**config.mk**
```make
export PLATFORM = asap7
export DESIGN_NAME = uart_transmitter_flat
export DESIGN_NICKNAME = d
export VERILOG_FILES = /design/src/rtl/uart_transmitter_if.sv /design/src/rtl/uart_transmitter.sv /design/src/flat_wrapper.sv
export SDC_FILE = /design/constraint.sdc
export NUM_CORES = 1
export LEC_CHECK = 0
export BUFFER_PORTS_ARGS = -buffer_cell BUFx2_ASAP7_75t_R
export CAP_MARGIN = 20
export CORE_MARGIN = 2.5
export CORE_UTILIZATION = 58
export CORNER = TC
export DETAILED_ROUTE_END_ITERATION = 12
export PLACE_DENSITY = 0.81
export SLEW_MARGIN = 20
export SYNTH_ARGS = -nofsm -noshare
export SYNTH_HDL_FRONTEND = slang
export SYNTH_SLANG_ARGS = --single-unit
```
**constraint.sdc**
```tcl
# times in ps, capacitances in fF
create_clock -name clk -period 440 [get_ports clk]
set_input_delay 88 -clock clk [delete_from_list [all_inputs] [get_ports clk]]
set_output_delay 88 -clock clk [all_outputs]
set_load 2 [all_outputs]
```
**src/rtl/uart_transmitter_if.sv**
```systemverilog
// Byte push port between the local producer and the UART transmitter.
interface uart_transmitter_if;
    logic [7:0] data;
    logic       send;
    logic       ready;

    modport master (output data, output send, input ready);
    modport slave  (input data, input send, output ready);
endinterface

```
**src/rtl/uart_transmitter.sv**
```systemverilog
// UART transmitter: FIFO-buffered bytes serialised as start, 8 data LSB-first,
// optional even parity (UART_TX_PARITY_EN), stop; one bit per clk cycle.
module uart_transmitter #(
    parameter int DEPTH    = 4,
    parameter int IDLE_GAP = 0
) (
    input  logic                     clk,
    input  logic                     reset,
    uart_transmitter_if.slave        bus,
    output logic                     tx,
    output logic                     busy,
    output logic [$clog2(DEPTH):0]   level
);
    localparam int PW = $clog2(DEPTH);
    localparam int LW = PW + 1;

    localparam logic [2:0] S_IDLE   = 3'd0;
    localparam logic [2:0] S_START  = 3'd1;
    localparam logic [2:0] S_DATA   = 3'd2;
`ifdef UART_TX_PARITY_EN
    localparam logic [2:0] S_PARITY = 3'd3;
`endif
    localparam logic [2:0] S_STOP   = 3'd4;
    localparam logic [2:0] S_GAP    = 3'd5;

    logic [7:0]    mem [DEPTH];
    logic [PW-1:0] wr_ptr, rd_ptr;
    logic [7:0]    head;
    logic [2:0]    state;
    logic [7:0]    shift;
    logic [2:0]    idx;
    logic [3:0]    gap_cnt;
    logic          push, pop, gap_last;
`ifdef UART_TX_PARITY_EN
    logic          par;
`endif

    assign head      = mem[rd_ptr];
    assign bus.ready = (level != LW'(DEPTH));
    assign push      = bus.send && bus.ready;
    assign gap_last  = (gap_cnt == 4'(IDLE_GAP - 1));
    assign busy      = (state != S_IDLE) || (level != '0);

    // Pop points: IDLE, STOP when frames run back-to-back, and the last GAP
    // cycle so that exactly IDLE_GAP idle bits separate consecutive frames.
    always_comb begin
        pop = 1'b0;
        if (level != '0) begin
            case (state)
                S_IDLE:  pop = 1'b1;
                S_STOP:  pop = (IDLE_GAP == 0);
                S_GAP:   pop = gap_last;
                default: pop = 1'b0;
            endcase
        end
    end

    always_ff @(posedge clk) begin
        if (push && !reset)
            mem[wr_ptr] <= bus.data;
    end

    always_ff @(posedge clk) begin
        if (reset) begin
            wr_ptr <= '0;
            rd_ptr <= '0;
            level  <= '0;
        end else begin
            if (push) wr_ptr <= wr_ptr + 1'b1;
            if (pop)  rd_ptr <= rd_ptr + 1'b1;
            level <= level + LW'(push) - LW'(pop);
        end
    end

    // tx is registered with the bit of the state being entered, so the start
    // bit appears on the edge right after the pop.
    always_ff @(posedge clk) begin
        if (reset) begin
            state   <= S_IDLE;
            tx      <= 1'b1;
            shift   <= '0;
            idx     <= '0;
            gap_cnt <= '0;
`ifdef UART_TX_PARITY_EN
            par     <= 1'b0;
`endif
        end else begin
            case (state)
                S_IDLE: tx <= 1'b1;
                S_START: begin
                    tx    <= shift[0];
                    shift <= shift >> 1;
                    idx   <= '0;
                    state <= S_DATA;
                end
                S_DATA: begin
                    if (idx == 3'd7) begin
`ifdef UART_TX_PARITY_EN
                        tx    <= par;
                        state <= S_PARITY;
`else
                        tx    <= 1'b1;
                        state <= S_STOP;
`endif
                    end else begin
                        tx    <= shift[0];
                        shift <= shift >> 1;
                        idx   <= idx + 3'd1;
                    end
                end
`ifdef UART_TX_PARITY_EN
                S_PARITY: begin
                    tx    <= 1'b1;
                    state <= S_STOP;
                end
`endif
                S_STOP: begin
                    tx      <= 1'b1;
                    gap_cnt <= '0;
                    state   <= (IDLE_GAP > 0) ? S_GAP : S_IDLE;
                end
                S_GAP: begin
                    tx      <= 1'b1;
                    gap_cnt <= gap_cnt + 4'd1;
                    if (gap_last) state <= S_IDLE;
                end
                default: begin
                    tx    <= 1'b1;
                    state <= S_IDLE;
                end
            endcase
            // A pop overrides whatever the state case chose.
            if (pop) begin
                shift <= head;
`ifdef UART_TX_PARITY_EN
                par   <= ^head;
`endif
                tx    <= 1'b0;
                state <= S_START;
            end
        end
    end
endmodule

```
**src/flat_wrapper.sv**
```systemverilog
// flat-port wrapper written by rule: the top's interface ports become plain ports
module uart_transmitter_flat 
#(
    parameter int DEPTH    = 4,
    parameter int IDLE_GAP = 0
)
  (clk, reset, tx, busy, level, bus_data, bus_send, bus_ready);
  uart_transmitter_if bus_i ();
  input  logic clk;
  input  logic reset;
  output logic tx;
  output logic busy;
  output logic [$clog2(DEPTH):0] level;
  input wire logic [$bits(bus_i.data)-1:0] bus_data;
  input wire logic [$bits(bus_i.send)-1:0] bus_send;
  output wire logic [$bits(bus_i.ready)-1:0] bus_ready;
  assign bus_i.data = bus_data;
  assign bus_i.send = bus_send;
  assign bus_ready = bus_i.ready;
  uart_transmitter #(.DEPTH(DEPTH), .IDLE_GAP(IDLE_GAP)) u_core (.clk(clk), .reset(reset), .bus(bus_i), .tx(tx), .busy(busy), .level(level));
endmodule
```
==> out/qor_table.md, run 1 <==
| Item | Value |
|:---|:---|
| Run status | finished, final reports clean |
| First-pass detailed-route iteration total | 3 |
| Fraction of synthesized cell area taken by the top area cell type | 42.48% |
| Unique cell type count in the Yosys netlist | 27 |
| CTS HTree Levels | 3 |
| Later-pin clock latency in the skew report | 62 ps |
| Worst setup path class | register to output pin |
| Initial core utilization | 60.75% |
| Number of vias after detailed routing | 2,548 |
| Min Tclk post-route | 343.1 ps |
| Max-Slew Margin vs Limit | 53.79% |
| Peak supply drop | 2646 µV |
| Setup repair after global routing missed its margin | no |
| Post-CTS repair timing setup buffer count | 0 |
| Most frequent standard cell in the layout excluding fill and tap cells | DFFHQNx1_ASAP7_75t_R |
| Die area | 180.3 µm² |
| Wire length on M3 | 288 µm |
| Capture endpoint of the worst hold path | u_core.mem[2][1] |
| Critical path data arrival time | 255 ps |
| Master cell of the clock root buffer | BUFx2_ASAP7_75t_R |
| Post-synthesis cell area | 41.19 µm² |
| Post-route setup TNS | 0 ps |
| Worst EP required | 352 ps |
| Standard-cell row count | 30 |
| Startpoint of the most critical register-to-register path | u_core.gap_cnt[0] |
| Commonest cells after routing, fill and taps aside | 60 x DFFHQNx1_ASAP7_75t_R, 39 x INVx1_ASAP7_75t_R, 38 x NAND2x1_ASAP7_75t_R |
| Leak Pwr | 36.61 nW |
| Post-synthesis sequential element count | 60 |
| Sink Count | 60 |
| Post-synthesis cell count | 322 |
| Share of cells above drive strength 1 | 31.16% |
| WL/cell | 1.564 µm |
| CTS buffer count | 9 |
| Count of cells along the worst hold path | 2 |
| Via count of the first global-routing pass | 2,389 |
| Sum of net half-perimeters after detailed placement | 439.7 µm |
| Critical path peak fanout | 8 |
| Power density normalized to cell area | 12,780 nW/µm² |
| Sum of overflow across all layers after global routing | 0 |
| Core Footprint | 67.80 µm² |
| Max Buffers Root-to-Sink | 2 |
| Top-Level Pins | 17 |
| R2r setup slk | 144 ps |
| Setup violation total in the final timing report | 0 |
| Overall die height | 13.43 µm |
| Total count of max-transition violations in the final report | 0 |
| Highest achievable clock rate | 2915 MHz |
| Largest net degree at the start of global routing | 33 |
| Total DRC errors in the routed layout | 0 |
| Die X | 13.43 µm |
| Final worst-path cycle share | 77.98% |
| Clock tree skew after final layout | 6.209 ps |
| Class of the worst hold path | primary input to register |
| Final hold viol count | 0 |
| Highest metal layer with signal wires | M5 |
| Hold Startpoint | bus_data[1] |
| CTS-repair resized insts | 0 |
| Startpoint Class | register |
| Final GP Congestion | 0.5438 |
| Final layout net count | 343 |
| Port Buf Inserts | 16 |
| ANT cells | 0 |
| Synth Warn # | 1 |
| Overall fraction of global-route tracks in use | 4.359% |
| DRT M2 WL | 263 µm |
| Biggest area consumer among synthesized cells | DFFHQNx1_ASAP7_75t_R |
| Clock tree from TritonCTS | done |
| Total wire length | 621 µm |
| Clock-pin transition on the worst setup and hold timing paths | 33 ps |
| Remaining antenna violation count after routing | 0 |
| Layout-stage area growth over the synthesis result | 7.222% |
| Endpoint class of the critical path | output pin |
| Total Power | 0.5646 mW |
| FF-to-FF path depth | 5 |
| Ratio of routed vias to standard cells | 6.418 |
| Sequential-to-total area share from yosys stat | 42.48% |
| # hold bufs at CTS | 0 |
| M4 Wirelength | 43 µm |
| Synth Net Count | 333 |
| First-pass GRT wire length | 1039 µm |
| Average cell area after synthesis | 0.1279 µm² |
| Slew at the pin with the worst max-slew slack | 147.9 ps |
| Number of DRC markers in iteration 0 | 98 |
| Maximum Capacitance Violations | 0 |
| Leading post-synthesis cells by cell area | DFFHQNx1_ASAP7_75t_R 42%, NAND2x1_ASAP7_75t_R 8.1%, OA21x2_ASAP7_75t_R 7.2% |
[critical path: stages (launching register included)]
cell and delay, ps:
DFFHQNx1_ASAP7_75t_R 84, AND3x1_ASAP7_75t_R 48, AND3x1_ASAP7_75t_R 31, INVx1_ASAP7_75t_R 8, BUFx2_ASAP7_75t_R 21
[layer usage]
metal / track usage, % / up-vias
M4: 1.670 / 29
M1: - / 1098
M3: 8.092 / 68
M5: 2.127 / 0
M2: 9.421 / 1353
M6: 0 / 0
M7: 0 / -
[kinds of logic after synthesis]
| logic type | Yosys count | synth area share (%) |
|---|---|---|
| buffers and inverters | 58 | 8.319 |
| AOI/OAI and AO/OA | 98 | 25.56 |
| and+or+nand+nor | 104 | 22.87 |
| xor gates and xnor gates | 2 | 0.7788 |
| DFF | 60 | 42.48 |
[metrics by stage]
stage	worst slack, ps	util, %	instance area (µm²)	instances	hold slack, ps
after floorplan	170.6	-	41.19	322	54.95
after global placement	112.6	62.77	42.56	381	57.13
after detailed placement	108.8	62.77	42.56	381	57.91
after CTS	97.14	65.14	44.16	397	45.24
after global routing	83.25	65.14	44.16	397	40.92
final	96.89	65.14	44.16	397	46.43
[report_power, final]
| part | internal [mW] | total (mW) | switching, mW |
|---|---|---|---|
| Clock | 0.0569 | 0.116 | 0.0588 |
| Combinational | 0.100 | 0.181 | 0.0807 |
| Sequential | 0.233 | 0.268 | 0.0346 |
[Yosys cell counts]
| library cell | count |
|---|---|
| BUFx2_ASAP7_75t_R | 12 |
| BUFx6f_ASAP7_75t_R | 4 |
| OR2x2_ASAP7_75t_R | 4 |
| XNOR2x2_ASAP7_75t_R | 2 |
| BUFx3_ASAP7_75t_R | 3 |
| OR3x1_ASAP7_75t_R | 8 |
| OR4x2_ASAP7_75t_R | 1 |
| AND3x1_ASAP7_75t_R | 5 |
| AOI21x1_ASAP7_75t_R | 6 |
| OA21x2_ASAP7_75t_R | 29 |
| NAND2x1_ASAP7_75t_R | 38 |
| AO21x1_ASAP7_75t_R | 28 |
| NOR3x1_ASAP7_75t_R | 1 |
| OAI21x1_ASAP7_75t_R | 5 |
| NOR2x1_ASAP7_75t_R | 28 |
| AND4x1_ASAP7_75t_R | 4 |
| AND2x2_ASAP7_75t_R | 9 |
| NAND3x1_ASAP7_75t_R | 1 |
| OA211x2_ASAP7_75t_R | 25 |
| OA31x2_ASAP7_75t_R | 1 |
| INVx1_ASAP7_75t_R | 39 |
| DFFHQNx1_ASAP7_75t_R | 60 |
| OR5x1_ASAP7_75t_R | 1 |
| AO32x1_ASAP7_75t_R | 1 |
| AOI211x1_ASAP7_75t_R | 1 |
| OR4x1_ASAP7_75t_R | 4 |
| AOI221x1_ASAP7_75t_R | 2 |
[flip-flops by register name, summed over array words and instances, names as in the netlist, named ones only]
name            count
u_core.rd_ptr       2
u_core.idx          3
u_core.gap_cnt      4
u_core.state        3
u_core.mem         32
u_core.wr_ptr       2
u_core.tx           1
u_core.shift        8
u_core.level        3
[final cells by class]
cell class | count | area (µm²)
clock inverters | 2 | 0.1458
flip-flops and latches | 60 | 17.50
multi-input cells | 204 | 20.27
well taps | 60 | 1.750
inverters | 39 | 1.706
fillers | 363 | 23.63
repair buffers | 18 | 1.341
clock buffers | 14 | 1.458
[worst max path at each step]
stage	start	to	slack, ps	depth (start not counted)
floorplan	u_core.gap_cnt[0]	u_core.shift[0]	171	6
global placement	reset	u_core.mem[0][0]	113	5
detailed placement	reset	u_core.mem[2][5]	109	5
CTS	u_core.level[2]	busy	97	4
global route	u_core.level[2]	busy	83	4
finish	u_core.level[2]	busy	97	4
(Power assumes the default switching activity.)
==> run 2: changes to the inputs <==
Settings changed: CORE_UTILIZATION 58 to 55.
Clock period 440 ps to 315 ps, I/O delays scaled along.
==> out/qor_table.md, run 2 (synthesis gave the netlist of run 1 again) <==
| Item | Value | vs previous |
|:---|:---|:---|
| Remaining antenna violation count after routing | 0 | unchanged |
| Die X | 13.65 µm | +1.7% |
| Clock-pin transition on the worst setup and hold timing paths | 33 ps | about the same |
| Initial core utilization | 57.31% | -3.4 points |
| Final worst-path cycle share | 96.35% |  |
| Standard-cell row count | 31 | +3.3% |
| Startpoint of the most critical register-to-register path | u_core.gap_cnt[1] |  |
| M4 Wirelength | 42 µm | -2.3% |
| Startpoint Class | register |  |
| # hold bufs at CTS | 0 | unchanged |
| Sum of overflow across all layers after global routing | 0 | unchanged |
| Non-filler instance count after layout | 407 | +2.5% |
| Number of flip-flops under the largest register name | 32 | unchanged |
| Endpoint class of the critical path | output pin |  |
| Peak supply drop | 4286 µV | +62% |
| Total DRC errors in the routed layout | 0 | unchanged |
| Core Footprint | 71.86 µm² | +6.0% |
| Clock tree from TritonCTS | done |  |
| Largest register by flop count | u_core.mem |  |
| Class of the worst hold path | primary input to register |  |
| First-pass GRT wire length | 1068 µm | +2.8% |
| Number of vias after detailed routing | 2,595 | +1.8% |
| DRT M2 WL | 261 µm | -0.76% |
| Clock tree skew after final layout | 5.535 ps | -0.6745 ps |
| Commonest cells after routing, fill and taps aside | 59 x DFFHQNx1_ASAP7_75t_R, 39 x INVx1_ASAP7_75t_R, 38 x NAND2x1_ASAP7_75t_R |  |
| Largest net degree at the start of global routing | 33 | unchanged |
| Overall fraction of global-route tracks in use | 4.400% | +0.041 points |
| Sum of net half-perimeters after detailed placement | 449.3 µm | +2.2% |
| Critical path data arrival time | 241 ps | -15 ps |
| Overall die height | 13.65 µm | +1.7% |
| Cell area after layout | 45.77 µm² | +3.6% |
| ANT cells | 0 | unchanged |
| Worst setup path class | register to output pin |  |
| Run status | finished, final reports clean |  |
| Crit. Startpoint | u_core.level[0] |  |
| Total count of max-transition violations in the final report | 0 | unchanged |
| Setup repair after global routing missed its margin | no |  |
| Post-placement cell count | 390 | +2.4% |
| Max Buffers Root-to-Sink | 2 | unchanged |
| Critical path peak fanout | 4 | -4 |
| Top-Level Pins | 17 | unchanged |
| Biggest regs | u_core.mem x32, u_core.shift x8, u_core.gap_cnt x4 |  |
| Share of cells above drive strength 1 | 33.04% | +1.9 points |
| WL/cell | 1.570 µm | +0.37% |
| Final GP Congestion | 0.5263 | -3.2% |
| Layout-stage area growth over the synthesis result | 11.12% |  |
| Power density normalized to cell area | 18,870 nW/µm² | +48% |
| Sink Count | 60 | unchanged |
| Total wire length | 639 µm | +2.9% |
| Max-Slew Margin vs Limit | 68.58% | +15 points |
| Fin util | 63.68% | -1.5 points |
| Slew at the pin with the worst max-slew slack | 100.6 ps | -47.33 ps |
| CTS HTree Levels | 3 | unchanged |
| Later-pin clock latency in the skew report | 63 ps | about the same |
| Post-route setup TNS | 0 ps | unchanged |
| Port Buf Inserts | 16 | unchanged |
| Die area | 186.4 µm² | +3.4% |
| Min Tclk post-route | 303.5 ps |  |
| Number of DRC markers in iteration 0 | 63 | -36% |
| First-pass detailed-route iteration total | 3 | unchanged |
| Maximum Capacitance Violations | 0 | unchanged |
| Wire length on M3 | 318 µm | +10% |
| Master cell of the clock root buffer | BUFx2_ASAP7_75t_R |  |
| Via count of the first global-routing pass | 2,468 | +3.3% |
| Highest achievable clock rate | 3295 MHz |  |
| Area post-placement | 43.23 µm² | +1.6% |
| Final layout net count | 351 | +2.3% |
| Final hold viol count | 0 | unchanged |
| Leak Pwr | 39.50 nW | +7.9% |
| Worst EP required | 252 ps | -100 ps |
| Hold Startpoint | reset |  |
| CTS buffer count | 9 | unchanged |
| Most frequent standard cell in the layout excluding fill and tap cells | DFFHQNx1_ASAP7_75t_R |  |
| Setup violation total in the final timing report | 0 | unchanged |
| Ratio of routed vias to standard cells | 6.376 | -0.66% |
==> run 2: critical path, cell delays in order (launching register included) <==
cell and delay, ps:
DFFHQNx1_ASAP7_75t_R 69, AND3x1_ASAP7_75t_R 46, AND3x1_ASAP7_75t_R 32, INVx1_ASAP7_75t_R 9, BUFx2_ASAP7_75t_R 21
==> run 2: routing by layer <==
layer | share of wire [%] | global-route usage [%]
M5 | 2.8 | 1.347
M4 | 6.6 | 2.297
M7 | 0 | 0
M2 | 41 | 8.873
M6 | 0 | 0
M3 | 50 | 8.853
==> run 2: report_power, final <==
group | internal (mW) | leakage [nW] | switching [mW] | total (mW)
sequential | 0.326 | 13.5 | 0.0483 | 0.374
combinational | 0.142 | 22.6 | 0.115 | 0.258
clock | 0.144 | 3.36 | 0.0880 | 0.232
total | 0.612 | 39.5 | 0.252 | 0.864
==> run 2: path summary, 6_finish.rpt <==
| path | endpoint | cells after the start | slack [ps] |
|---|---|---|---|
| max | busy | 4 | 12 |
| min | u_core.shift[7] | 2 | 11 |
| max reg2reg | register | 5 | 35 |
| min reg2reg | u_core.idx[2] | 1 | 55 |
==> run 2: area by class of cell <==
class,count,area (µm²)
fillers,372,26.10
flip-flops and latches,60,17.51
clock buffers,14,2.289
inverters,39,1.706
multi-input cells,204,20.27
well taps,62,1.808
repair buffers,26,2.041
clock inverters,2,0.1458
==> run 2: metrics by stage <==
step | hold slack [ps] | worst slack, ps | power [mW]
floorplan | 54.95 | 45.56 | 0.6154
global placement | 56.67 | 41.60 | 0.6376
detailed placement | 56.87 | 38.29 | 0.6417
CTS | 9.904 | 9.173 | 0.8663
global route | 7.967 | 0.09703 | 0.8910
finish | 11.46 | 11.50 | 0.8636
==> run 2: timing repair <==
item	CTS	global route
endpoints found under the setup margin	1	0
setup buffers	1	0
resized for setup	1	0
==> run 3: changes to the inputs <==
Settings changed: PLACE_DENSITY 0.81 to unset, PLACE_DENSITY_LB_ADDON set to 0.1.
==> out/qor_table.md, run 3 (synthesis gave the netlist of run 1 again) <==
| Item | Value | vs previous |
|:---|:---|:---|
| Run status | finished, final reports clean |  |
| Worst setup path class | register to output pin |  |
| Peak supply drop | 3816 µV | -11% |
| ANT cells | 0 | unchanged |
| Sum of overflow across all layers after global routing | 0 | unchanged |
| Number of DRC markers in iteration 0 | 70 | +11% |
| Leak Pwr | 38.72 nW | -2.0% |
| Post-route setup TNS | 0 ps | unchanged |
| Startpoint Class | register |  |
| WL/cell | 1.534 µm | -2.3% |
| Port Buf Inserts | 16 | unchanged |
| Final hold viol count | 0 | unchanged |
| Sum of net half-perimeters after detailed placement | 442.9 µm | -1.4% |
| Final layout net count | 352 | +0.28% |
| Most frequent standard cell in the layout excluding fill and tap cells | DFFHQNx1_ASAP7_75t_R |  |
| Area post-placement | 43.23 µm² | unchanged |
| Post-placement cell count | 390 | unchanged |
| Biggest regs | u_core.mem x32, u_core.shift x8, u_core.gap_cnt x4 |  |
| First-pass detailed-route iteration total | 3 | unchanged |
| Overall die height | 13.65 µm | unchanged |
| Cell area after layout | 45.30 µm² | -1.0% |
| FF-to-FF path depth | 5 | unchanged |
| Max Buffers Root-to-Sink | 2 | unchanged |
| Class of the worst hold path | primary input to register |  |
| Final worst-path cycle share | 94.01% | -2.3 points |
| Capture point of the worst path | busy |  |
| Master cell of the clock root buffer | BUFx2_ASAP7_75t_R |  |
| Sink Count | 60 | unchanged |
| CTS HTree Levels | 3 | unchanged |
| Core Footprint | 71.86 µm² | unchanged |
| Clock tree skew after final layout | 5.307 ps | -0.2272 ps |
| First-pass GRT wire length | 1041 µm | -2.5% |
| Total count of max-transition violations in the final report | 0 | unchanged |
| Count of cells along the worst hold path | 2 | unchanged |
| Number of flip-flops under the largest register name | 32 | unchanged |
| Layout-stage area growth over the synthesis result | 9.984% |  |
| Remaining antenna violation count after routing | 0 | unchanged |
| Power density normalized to cell area | 17,980 nW/µm² | -4.7% |
| Total wire length | 626 µm | -2.0% |
| Critical path peak fanout | 4 | unchanged |
| Clock tree from TritonCTS | done |  |
| R2r setup slk | 32 ps | -4 ps |
| Share of cells above drive strength 1 | 33.24% | +0.19 points |
| Endpoint class of the critical path | output pin |  |
| Startpoint of the most critical register-to-register path | u_core.gap_cnt[1] |  |
| Largest register by flop count | u_core.mem |  |
| Via count of the first global-routing pass | 2,349 | -4.8% |
| Min Tclk post-route | 296.1 ps | -7.377 ps |
| Critical path data arrival time | 233 ps | -7 ps |
| Top-Level Pins | 17 | unchanged |
| # hold bufs at CTS | 0 | unchanged |
| Clock-pin transition on the worst setup and hold timing paths | 32 ps | about the same |
| Max-Slew Margin vs Limit | 67.35% | -1.2 points |
| Initial core utilization | 57.31% | unchanged |
| Worst EP required | 252 ps | about the same |
| Die area | 186.4 µm² | unchanged |
| Worst flop-to-flop path endpoint | u_core.rd_ptr[0] |  |
| Setup violation total in the final timing report | 0 | unchanged |
| Number of vias after detailed routing | 2,575 | -0.77% |
| Slew at the pin with the worst max-slew slack | 104.5 ps | +3.934 ps |
| Maximum Capacitance Violations | 0 | unchanged |
| CTS buffer count | 9 | unchanged |
| Total DRC errors in the routed layout | 0 | unchanged |
| Ratio of routed vias to standard cells | 6.311 | -1.0% |
| Overall fraction of global-route tracks in use | 4.292% | -0.11 points |
| Standard-cell row count | 31 | unchanged |
| Final GP Congestion | 0.5482 | +4.2% |
| Highest achievable clock rate | 3377 MHz | +2.5% |
| Commonest cells after routing, fill and taps aside | 59 x DFFHQNx1_ASAP7_75t_R, 39 x INVx1_ASAP7_75t_R, 38 x NAND2x1_ASAP7_75t_R |  |
| Non-filler instance count after layout | 408 | +0.25% |
| Die X | 13.65 µm | unchanged |
| Largest net degree at the start of global routing | 33 | unchanged |
| Crit. Startpoint | u_core.level[0] |  |
| Setup repair after global routing missed its margin | no |  |
| Later-pin clock latency in the skew report | 61 ps | -2 ps |
## run 3: worst min-delay path by stage
stage | slack [ps] | endpoint | from
2_1_floorplan | 55 | u_core.idx[2] | u_core.idx[2]
3_3_place_gp | 57 | u_core.idx[2] | u_core.idx[2]
3_5_place_dp | 57 | u_core.gap_cnt[3] | u_core.gap_cnt[3]
4_1_cts | 21 | u_core.mem[0][3] | bus_data[3]
5_1_grt | 16 | u_core.mem[1][3] | bus_data[3]
6_report | 23 | u_core.mem[2][5] | bus_data[5]
## run 3: stage by stage
step | setup WS, ps | utilization [%] | hold WS [ps] | total power, mW
2_1_floorplan | 45.56 | - | 54.95 | 0.6154
3_3_place_gp | 39.00 | 60.15 | 56.70 | 0.6395
3_5_place_dp | 37.10 | 60.15 | 57.07 | 0.6409
4_1_cts | 6.406 | 62.79 | 20.64 | 0.8184
5_1_grt | 7.005 | 63.04 | 15.71 | 0.8439
6_report | 18.88 | 63.04 | 22.74 | 0.8145
## run 3: critical path, cell delays in order, from the launching register on
cell and delay, ps:
DFFHQNx1_ASAP7_75t_R 68, AND3x1_ASAP7_75t_R 44, AND3x1_ASAP7_75t_R 31, INVx1_ASAP7_75t_R 8, BUFx2_ASAP7_75t_R 21
## run 3: routing by layer
layer | routed length, µm | up-vias | global-route usage, %
M1 | - | 1116 | -
M6 | 0 | 0 | 0
M5 | 18 | 0 | 1.568
M2 | 285 | 1349 | 10.28
M7 | 0 | - | 0
M3 | 276 | 89 | 7.408
M4 | 45 | 21 | 1.777
## run 3: final cells by class
type	instances	area, µm²
clock buffers	15	1.808
clock inverters	1	0.07290
fillers	405	26.56
inverters	39	1.706
multi-input cells	204	20.27
flip-flops and latches	60	17.51
well taps	62	1.808
repair buffers	27	2.129
## run 3: report_power, final
group	internal, mW	leakage [nW]	total [mW]	switching [mW]
Combinational	0.142	22.8	0.257	0.114
Clock	0.102	2.36	0.184	0.0822
Sequential	0.326	13.5	0.374	0.0480
## run 3: timing repair
| item | 4_1_cts | 5_1_grt |
|---|---|---|
| setup buffers | 0 | 2 |
| endpoints found under the hold margin | 0 | 0 |
| gates resized for setup | 1 | 0 |
| setup endpoints to repair | 1 | 1 |
| gates cloned | 0 | 0 |
